===== src/rtl/tri_dispatch_pkg.sv =====
// Shared types for the triangle dispatch scheduler: triangle width,
// scheduler state encoding and the triangle bus type.
package tri_dispatch_pkg;

  localparam int TRI_W = 168;

  typedef enum logic [1:0] {
    IDLE  = 2'd0,
    HOLD  = 2'd1,
    DRAIN = 2'd2,
    DONE  = 2'd3
  } disp_state_t;

  typedef logic [TRI_W-1:0] tri_t;

endpackage


===== src/rtl/tri_dispatch_sched_rr_arbiter.sv =====
// Combinational round-robin arbiter. The search begins one lane past the
// previous grant and wraps; the grant register itself lives in the parent.
module rr_arbiter #(
  parameter int NUM_LANES = 4,
  localparam int IDX_W = $clog2(NUM_LANES)
) (
  input  logic                 en,
  input  logic [NUM_LANES-1:0] req,
  input  logic [IDX_W-1:0]     last_grant,
  output logic [NUM_LANES-1:0] grant,
  output logic [IDX_W-1:0]     grant_idx
);

  logic             found;
  logic [IDX_W-1:0] idx;

  // pick the first requesting lane after last_grant, wrapping around
  always_comb begin
    grant     = '0;
    grant_idx = '0;
    found     = 1'b0;
    idx       = '0;
    for (int i = 0; i < NUM_LANES; i++) begin
      idx = IDX_W'((int'(last_grant) + 1 + i) % NUM_LANES);
      if (en && !found && req[idx]) begin
        found      = 1'b1;
        grant[idx] = 1'b1;
        grant_idx  = idx;
      end
    end
  end

endmodule


===== src/rtl/tri_dispatch_sched.sv =====
// Triangle dispatch scheduler: one-entry holding register feeding a bank of
// rasterizer lanes round-robin, with end-of-frame drain and triangle counts.
// Optional per-lane statistics port enabled by TRI_DISPATCH_STATS_EN.
//
//   state | meaning
//   IDLE  | hold register empty, waiting for a triangle or frame end
//   HOLD  | hold register full, waiting for any ready lane
//   DRAIN | frame ended, waiting for every lane to report ready
//   DONE  | one cycle: frame_done pulse, counts snapshotted and cleared
module tri_dispatch_sched
  import tri_dispatch_pkg::*;
#(
  parameter int NUM_LANES = 4,
  parameter int CNT_W     = 16
) (
  input  logic                 clk,
  input  logic                 n_rst,
  input  logic                 texel_ready,
  input  tri_t                 texel_buffer,
  output logic                 texel_read,
  input  logic                 frame_end,
  input  logic [NUM_LANES-1:0] lane_ready,
  output logic [NUM_LANES-1:0] lane_valid,
  output tri_t                 lane_triangle,
  output logic                 frame_done,
  output logic [CNT_W-1:0]     frame_tri_count,
`ifdef TRI_DISPATCH_STATS_EN
  output logic [NUM_LANES*CNT_W-1:0] lane_tri_count,
`endif
  output logic                 busy
);

  localparam int IDX_W = $clog2(NUM_LANES);

  disp_state_t          state_q, state_d;
  tri_t                 hold_q, hold_d;
  tri_t                 out_tri_q, out_tri_d;
  logic [NUM_LANES-1:0] lane_valid_q, lane_valid_d;
  logic                 texel_read_q, texel_read_d;
  logic [IDX_W-1:0]     last_grant_q, last_grant_d;
  logic                 end_pending_q, end_pending_d;
  logic [CNT_W-1:0]     cur_count_q, cur_count_d;
  logic [CNT_W-1:0]     frame_cnt_q, frame_cnt_d;
  logic [NUM_LANES-1:0] grant;
  logic [IDX_W-1:0]     grant_idx;
  logic                 issue, capture, pend, drain_done;

  rr_arbiter #(.NUM_LANES(NUM_LANES)) u_arb (
    .en         (state_q == HOLD),
    .req        (lane_ready),
    .last_grant (last_grant_q),
    .grant      (grant),
    .grant_idx  (grant_idx)
  );

  // next-state, capture/issue decisions and counter updates
  always_comb begin
    state_d       = state_q;
    hold_d        = hold_q;
    out_tri_d     = out_tri_q;
    lane_valid_d  = '0;
    texel_read_d  = 1'b0;
    last_grant_d  = last_grant_q;
    end_pending_d = end_pending_q;
    cur_count_d   = cur_count_q;
    frame_cnt_d   = frame_cnt_q;
    issue         = 1'b0;
    capture       = 1'b0;
    pend          = end_pending_q | frame_end;
    drain_done    = 1'b0;
    case (state_q)
      IDLE: begin
        if (texel_ready) begin
          capture       = 1'b1;
          state_d       = HOLD;
          end_pending_d = frame_end;
        end else if (frame_end) begin
          state_d = DRAIN;
        end
      end
      HOLD: begin
        end_pending_d = pend;
        if (|grant) begin
          issue = 1'b1;
          if (pend)             state_d = DRAIN;
          else if (texel_ready) capture = 1'b1;
          else                  state_d = IDLE;
        end
      end
      DRAIN: begin
        if (&lane_ready) begin
          drain_done  = 1'b1;
          state_d     = DONE;
          frame_cnt_d = cur_count_q;
        end
      end
      DONE: begin
        cur_count_d   = '0;
        end_pending_d = 1'b0;
        state_d       = IDLE;
      end
      default: state_d = IDLE;
    endcase
    if (capture) begin
      hold_d       = texel_buffer;
      texel_read_d = 1'b1;
    end
    // the output copy keeps the issued triangle on the bus even when the
    // hold register reloads at the same edge
    if (issue) begin
      lane_valid_d = grant;
      out_tri_d    = hold_q;
      last_grant_d = grant_idx;
      if (cur_count_q != '1) cur_count_d = cur_count_q + CNT_W'(1);
    end
  end

  // state and datapath registers
  always_ff @(posedge clk or negedge n_rst) begin
    if (!n_rst) begin
      state_q       <= IDLE;
      hold_q        <= '0;
      out_tri_q     <= '0;
      lane_valid_q  <= '0;
      texel_read_q  <= 1'b0;
      last_grant_q  <= IDX_W'(NUM_LANES - 1);
      end_pending_q <= 1'b0;
      cur_count_q   <= '0;
      frame_cnt_q   <= '0;
    end else begin
      state_q       <= state_d;
      hold_q        <= hold_d;
      out_tri_q     <= out_tri_d;
      lane_valid_q  <= lane_valid_d;
      texel_read_q  <= texel_read_d;
      last_grant_q  <= last_grant_d;
      end_pending_q <= end_pending_d;
      cur_count_q   <= cur_count_d;
      frame_cnt_q   <= frame_cnt_d;
    end
  end

  assign texel_read      = texel_read_q;
  assign lane_valid      = lane_valid_q;
  assign lane_triangle   = out_tri_q;
  assign frame_done      = (state_q == DONE);
  assign frame_tri_count = frame_cnt_q;
  assign busy            = (state_q != IDLE);

`ifdef TRI_DISPATCH_STATS_EN
  logic [CNT_W-1:0] lane_cnt_q  [NUM_LANES];
  logic [CNT_W-1:0] lane_cnt_d  [NUM_LANES];
  logic [CNT_W-1:0] lane_snap_q [NUM_LANES];
  logic [CNT_W-1:0] lane_snap_d [NUM_LANES];

  // per-lane saturating counts, snapshotted with the frame count
  always_comb begin
    lane_cnt_d  = lane_cnt_q;
    lane_snap_d = lane_snap_q;
    if (issue && lane_cnt_q[grant_idx] != '1)
      lane_cnt_d[grant_idx] = lane_cnt_q[grant_idx] + CNT_W'(1);
    if (drain_done) lane_snap_d = lane_cnt_q;
    if (state_q == DONE)
      for (int i = 0; i < NUM_LANES; i++) lane_cnt_d[i] = '0;
  end

  // per-lane statistics registers
  always_ff @(posedge clk or negedge n_rst) begin
    if (!n_rst) begin
      for (int i = 0; i < NUM_LANES; i++) begin
        lane_cnt_q[i]  <= '0;
        lane_snap_q[i] <= '0;
      end
    end else begin
      lane_cnt_q  <= lane_cnt_d;
      lane_snap_q <= lane_snap_d;
    end
  end

  // pack snapshots with lane i at bits [i*CNT_W +: CNT_W]
  always_comb begin
    lane_tri_count = '0;
    for (int i = 0; i < NUM_LANES; i++)
      lane_tri_count[i*CNT_W +: CNT_W] = lane_snap_q[i];
  end
`endif

endmodule


===== config.mk =====
export PLATFORM = asap7
export DESIGN_NAME = tri_dispatch_sched
export DESIGN_NICKNAME = d
export VERILOG_FILES = /design/src/rtl/tri_dispatch_pkg.sv /design/src/rtl/tri_dispatch_sched_rr_arbiter.sv /design/src/rtl/tri_dispatch_sched.sv
export SDC_FILE = /design/constraint.sdc
export NUM_CORES = 1
export LEC_CHECK = 0
export ABC_AREA = 1
export CAP_MARGIN = 30
export CORE_MARGIN = 1
export CORE_UTILIZATION = 40
export CORNER = WC
export CTS_CLUSTER_SIZE = 12
export DETAILED_ROUTE_END_ITERATION = 8
export DONT_BUFFER_PORTS = 1
export PLACE_DENSITY = 0.55
export SLEW_MARGIN = 30
export SYNTH_ARGS = -nofsm -noshare
export SYNTH_HDL_FRONTEND = slang
export SYNTH_SLANG_ARGS = --single-unit

===== constraint.sdc =====
# times in ps, capacitances in fF
create_clock -name clk -period 1860 [get_ports clk]
set_input_delay 279 -clock clk [delete_from_list [all_inputs] [get_ports clk]]
set_output_delay 279 -clock clk [all_outputs]
set_load 5 [all_outputs]

==> results of run 1 <==
## worst register-to-register path, stage by stage (launching register included)
cell	delay [ps]
DFFASRHQNx1	161
INVx1	83
NAND2x1	38
NAND2x1	36
NAND2x1	29
OAI21x1	53
NOR2x2	46
NAND3x1	32
NAND3x2	39
NOR2x2	35
AOI21x1	27
INVx1	19
NAND2x1	75
BUFx2	84
BUFx6f	49
BUFx6f	45
BUFx5	54
BUFx16f	48
BUFx16f	56
## power by group through the flow
stage                     Combinational, uW  Clock, uW  Sequential (uW)
after floorplan                         426          0              362
after detailed placement                480          0              370
after global placement                  454          0              369
final                                   489        172              366
after global routing                    515        182              372
after CTS                               481        176              367
## layout make-up
type,instances,share of cell area [%]
Clock inverter,2,0.167
Tap cell,184,1.87
Clock buffer,38,3.99
Tie cell,378,5.76
Timing Repair Buffer,46,3.49
Sequential cell,378,49.9
Multi-Input combinational cell,873,31.4
Inverter,228,3.47
## worst max path at each step
stage	end	cells after the start	slack, ps	start
CTS	texel_read	14	797	last_grant_q[0]
finish	texel_read	18	800	last_grant_q[0]
global route	texel_read	18	764	last_grant_q[0]
global placement	texel_read	13	798	lane_ready[3]
detailed placement	texel_read	13	790	lane_ready[2]
floorplan	hold_q[57]	13	1068	lane_ready[2]
## placed cells by master (no fill, tap or decap)
cell and count:
AND2x2 11, AND3x1 9, AND4x1 4, AO21x1 189
AOI21x1 11, AOI22x1 1, BUFx12f 1, BUFx16f 50
BUFx2 5, BUFx24 3, BUFx3 1, BUFx5 8
BUFx6f 11, BUFx8 5, CKINVDCx11 1, DFFASRHQNx1 378
INVx1 228, INVx5 1, NAND2x1 35, NAND2x2 1
NAND3x1 9, NAND3x2 4, NOR2x1 212, NOR2x2 4
OA21x2 3, OAI21x1 365, OAI22x1 3, OR2x2 1
OR3x1 1, TIEHIx1 378, XNOR2x2 2, XOR2x2 8
## metrics by stage
step                      area (sq um)  hold slack (ps)  total power, uW  std cells
after global placement             268             82.3              824       2061
after detailed placement           272             82.7              850       2074
after global routing               287             83.9             1070       2127
after CTS                          284             82.7             1020       2114
final                              287             80.9             1030       2127
after floorplan                    268             79.1              788       1957
## flip-flops by register name (all words and copies together), names as in the netlist
register and count:
hold_q 168, lane_triangle 168, cur_count_q 16, frame_tri_count 16
lane_valid 4, last_grant_q 2, state_q 2, end_pending_q 1
texel_read 1
## layer usage
layer / GRT usage, % / wire length [um] / vias to the layer above
M4: 4.50 / 655 / 283
M7: 0 / 0 / -
M2: 18.9 / 1860 / 8636
M1: - / - / 5360
M6: 0 / 0 / 0
M3: 16.1 / 2420 / 897
M5: 3.33 / 357 / 0
## kinds of logic after synthesis
logic type | after synthesis | share of synthesized area (%)
buffers and inverters | 328 | 7.07
AND/OR/NAND/NOR | 291 | 10.9
AO/OA/AOI/OAI | 572 | 24.4
other | 1 | 0.0174
flip-flops | 378 | 57.0
XOR/XNOR | 10 | 0.638
==> results.cfg, run 1 <==
[outcome]
status = complete, no violations

[synth]
seq_area_frac_synth_pct = 57.0
post-synth-top-count-cell = DFFASRHQNx1
synthArstFlopShare_pct = 100
synth-seq-cells = 378
synthTopCellsByCount = DFFASRHQNx1 (378), OAI21x1 (365), INVx1 (228), NOR2x1 (212), AO21x1 (189)
synth_cell_types = 25
synth_area_leaders = DFFASRHQNx1 (57%), OAI21x1 (17%), NOR2x1 (7.4%)
synth.top_cell.area_share_pct = 57.0
netlist_instances = 1580
yosysTopAreaCell = DFFASRHQNx1
synth_area_sq_um = 251
avgSynthCellArea_sq_um = 0.159
ys.flop_type = DFFASRHQNx1
synth_warnings = 1

[critical_path]
reg2reg_slack_ps = 800
slowest_stage = DFFASRHQNx1
cpPeakStageDelay_ps = 161
ff2ff_path_depth = 18
cpLargestDelayFamily = buffers and inverters
crit_chain = INVx1, NAND2x1, NAND2x1, NAND2x1, OAI21x1, NOR2x2, NAND3x1, NAND3x2, NOR2x2, AOI21x1, INVx1, NAND2x1, BUFx2, BUFx6f, BUFx6f, BUFx5, BUFx16f, BUFx16f
cp_data_arrival_time_ps = 1145
crit_path_start_kind = register
path_max_fanout = 25
required_ps = 1945
crit_buf_inv = 8
path_class = reg2reg
reg2reg_to = texel_read
critical_path.most_common_cell = NAND2x1
endpoint_kind = register
r2r-start = last_grant_q[0]

[drt]
via_per_inst = 7.13
wl_per_cell_um = 2.49
drc = 0
firstDrtPassIters = 4
wl_um = 5300
drtIter0Drc = 370
antenna_left = 0
num_vias = 15200

[min_path]
worstHoldEndpoint = cur_count_q[11]
worstHoldStart = cur_count_q[11]
whs_path_depth = 1
hp-class = reg2reg

[finish]
nFillCells = 3104
drive_gt1_share_pct = 6.18
syn_to_final_growth_pct = 14.3
finalNetCount = 2118
fin_util_pct = 46.3
antenna_cells = 0
final-seq-area_sq_um = 143
multi_input_area_sq_um = 90.2

[floorplan]
dieWidth_um = 27.1
core-area_sq_um = 621
fp.dieArea_sq_um = 732
start_util_pct = 40.5
io_pins = 367
num_rows = 92
die_h_um = 27.1

[cts]
numCtsBuffers = 37
cts.sinks = 378
ctsHoldBuffers = 0
clock_latency_ps = 130
root_buffer = BUFx8
cts.reportedPaths.clkPinSlew_ps = 17
cts_resized = 0
cts_buffer_depth = 3
cts_tree = built
h-tree-depth = 2
post_cts.repair.setup_buffers = 0

[power]
p_seq_share_pct = 35.7
power_frac_comb_pct = 47.6
p_clk_share_pct = 16.8
power_density_nw_per_um2 = 3580
sw_frac_of_total_pct = 42.7
leakagePower_uw = 2.65
vdd_drop_max_uv = 1780
p_int_uw = 586
p_sw_uw = 439

[sta]
slew_violations = 0
period_share_pct = 57.0
fin_tns_setup_ps = 0
max_freq_mhz = 944
min_period_ps = 1060
setup_ws_ps = 800
skew_ps = 12.2
worst_pin_slew_ps = 222
rsz0062_at_grt = no
final-setup-viol-count = 0
slew-limit-headroom_pct = 30.8
hold_viol = 0

[place]
dp.final_hpwl_um = 3760
gp_congestion = 0.559
dp_slack_ps = 790
port-buffer-count = 0

[global_route]
grt_util_all_layers_pct = 8.61
grt_pass1_wl_um = 8040
grt_max_degree = 132
gr-total-overflow = 0
grt_pass1_vias = 13500

[flow_run]
max-cap-violations = 0
(Power assumes the default switching activity.)
==> run 2: changes to the inputs <==
clock period = 1080 ps   (was 1860 ps; I/O delays follow)
==> run 2 against run 1 <==
Compared with the run above: critical path depth decreased by 5; die area unchanged; sequential share of layout area is 0.37 points higher; clock skew is 0.19 ps lower; combinational power up 64%; clock power up 76%; worst setup slack got worse by 620 ps; critical endpoint is now lane_triangle[72]; largest cell class unchanged.
==> results.cfg, run 2 (synthesis gave the netlist of run 1 again) <==
[global_route]
grt_pass1_vias = 13700
grt_util_all_layers_pct = 8.73
grt_max_degree = 132
gr-total-overflow = 0
grt_pass1_wl_um = 8130

[cts]
cts_buffer_depth = 3
root_buffer = BUFx8
cts.sinks = 378
numCtsBuffers = 37
ctsHoldBuffers = 3
h-tree-depth = 2
cts.reportedPaths.clkPinSlew_ps = 18
post_cts.repair.setup_buffers = 0
cts_tree = built
clock_latency_ps = 131

[sta]
final-setup-viol-count = 0
rsz0062_at_grt = no
slew-limit-headroom_pct = 26.3
fin_tns_setup_ps = 0
skew_ps = 12.0
whs_ps = 22.0
max_freq_mhz = 1110
min_period_ps = 902
period_share_pct = 83.5
worst_pin_slew_ps = 236
slew_violations = 0
hold_viol = 0

[floorplan]
dieWidth_um = 27.1
num_rows = 92
die_h_um = 27.1
core-area_sq_um = 621
fp.dieArea_sq_um = 732
io_pins = 367
start_util_pct = 40.5

[power]
vdd_drop_max_uv = 1610
p_seq_share_pct = 36.4
p_int_uw = 977
leakagePower_uw = 2.56
sw_frac_of_total_pct = 43.4
power_density_nw_per_um2 = 6070
power_frac_comb_pct = 46.2
p_sw_uw = 752
p_clk_share_pct = 17.4

[drt]
wl_um = 5390
via_per_inst = 7.14
antenna_left = 0
drc = 0
num_vias = 15200
drtIter0Drc = 294
firstDrtPassIters = 3
wl_per_cell_um = 2.53

[finish]
finalNetCount = 2124
antenna_cells = 0
drive_gt1_share_pct = 6.51
final_cell_mix = DFFASRHQNx1 (378), TIEHIx1 (378), OAI21x1 (365)
fin_area_sq_um = 285
syn_to_final_growth_pct = 13.5

[min_path]
hp-class = in2reg

[critical_path]
path_max_fanout = 39
cp_data_arrival_time_ps = 994
crit_path_start_kind = register
path_class = reg2reg
required_ps = 1173
endpoint_kind = register

[flow_run]
max-cap-violations = 0

[place]
post_dp_cell_area_sq_um = 270
dp.final_hpwl_um = 3790
gp_congestion = 0.550
port-buffer-count = 0

[outcome]
status = complete, no violations
## run 2: cell count changes in the layout (fill, tap and decap cells not counted)
cell	change
BUFx8	+1
BUFx5	+1
CKINVDCx11	-1
BUFx3	+4
BUFx2	+15
BUFx24	+1
BUFx6f	-4
BUFx16f	-10
INVx8	+1
BUFx12f	-1
## run 2: stage by stage
| stage | power [uW] | utilization (%) | std cells | worst slack, ps |
|---|---|---|---|---|
| 2_1_floorplan | 1360 | - | 1957 | 405 |
| 3_5_place_dp | 1440 | 43.6 | 2077 | 191 |
| 5_1_grt | 1800 | 45.9 | 2134 | 131 |
| 3_3_place_gp | 1420 | 43.3 | 2073 | 211 |
| 4_1_cts | 1740 | 45.5 | 2121 | 182 |
| 6_report | 1730 | 45.9 | 2134 | 178 |
## run 2: power by group through the flow
| stage | registers [uW] | clock network, uW | logic, uW |
|---|---|---|---|
| 3_5_place_dp | 636 | 0 | 800 |
| 3_3_place_gp | 634 | 0 | 787 |
| 2_1_floorplan | 622 | 0 | 733 |
| 6_report | 630 | 302 | 800 |
| 4_1_cts | 631 | 308 | 802 |
| 5_1_grt | 639 | 319 | 845 |
## run 2: path summary, 6_finish.rpt
path                                   from                end  slack (ps)  cells past startpoint
max                         last_grant_q[0]  lane_triangle[72]         178                     13
min                        texel_buffer[81]         hold_q[81]          22                      2
max reg2reg                 last_grant_q[0]  lane_triangle[72]         178                     13
min reg2reg                      hold_q[65]         hold_q[65]          84                      1
max in group asynchronous             n_rst    last_grant_q[0]         905                      2
min in group asynchronous             n_rst  lane_triangle[21]          23                      1
## run 2: final cells by class
cell class	instances	area (sq um)
Tie cell	378	16.5
Fill cell	3073	336
Inverter	228	9.97
Clock buffer	39	11.8
Tap cell	184	5.37
Clock inverter	2	0.248
Multi-Input combinational cell	873	90.2
Timing Repair Buffer	52	7.81
Sequential cell	378	143
## run 2: worst max-delay path, stage by stage (launching register included)
cell,delay [ps]
DFFASRHQNx1,157
INVx1,79
NAND2x1,27
NAND2x1,43
NAND2x1,26
OAI21x1,41
NOR2x2,53
NAND3x1,51
NAND3x2,26
NOR2x2,32
AND2x2,106
BUFx6f,71
BUFx6f,64
AO21x1,47
## run 2: per-layer routing
layer / up-vias / wire length (um) / part of all wire, % / global-route usage, %
M1: 5372 / - / - / -
M6: 0 / 0 / 0 / 0
M7: - / 0 / 0 / 0
M5: 4 / 362 / 6.7 / 3.40
M2: 8696 / 1920 / 36 / 19.3
M4: 283 / 634 / 12 / 4.28
M3: 876 / 2480 / 46 / 16.3
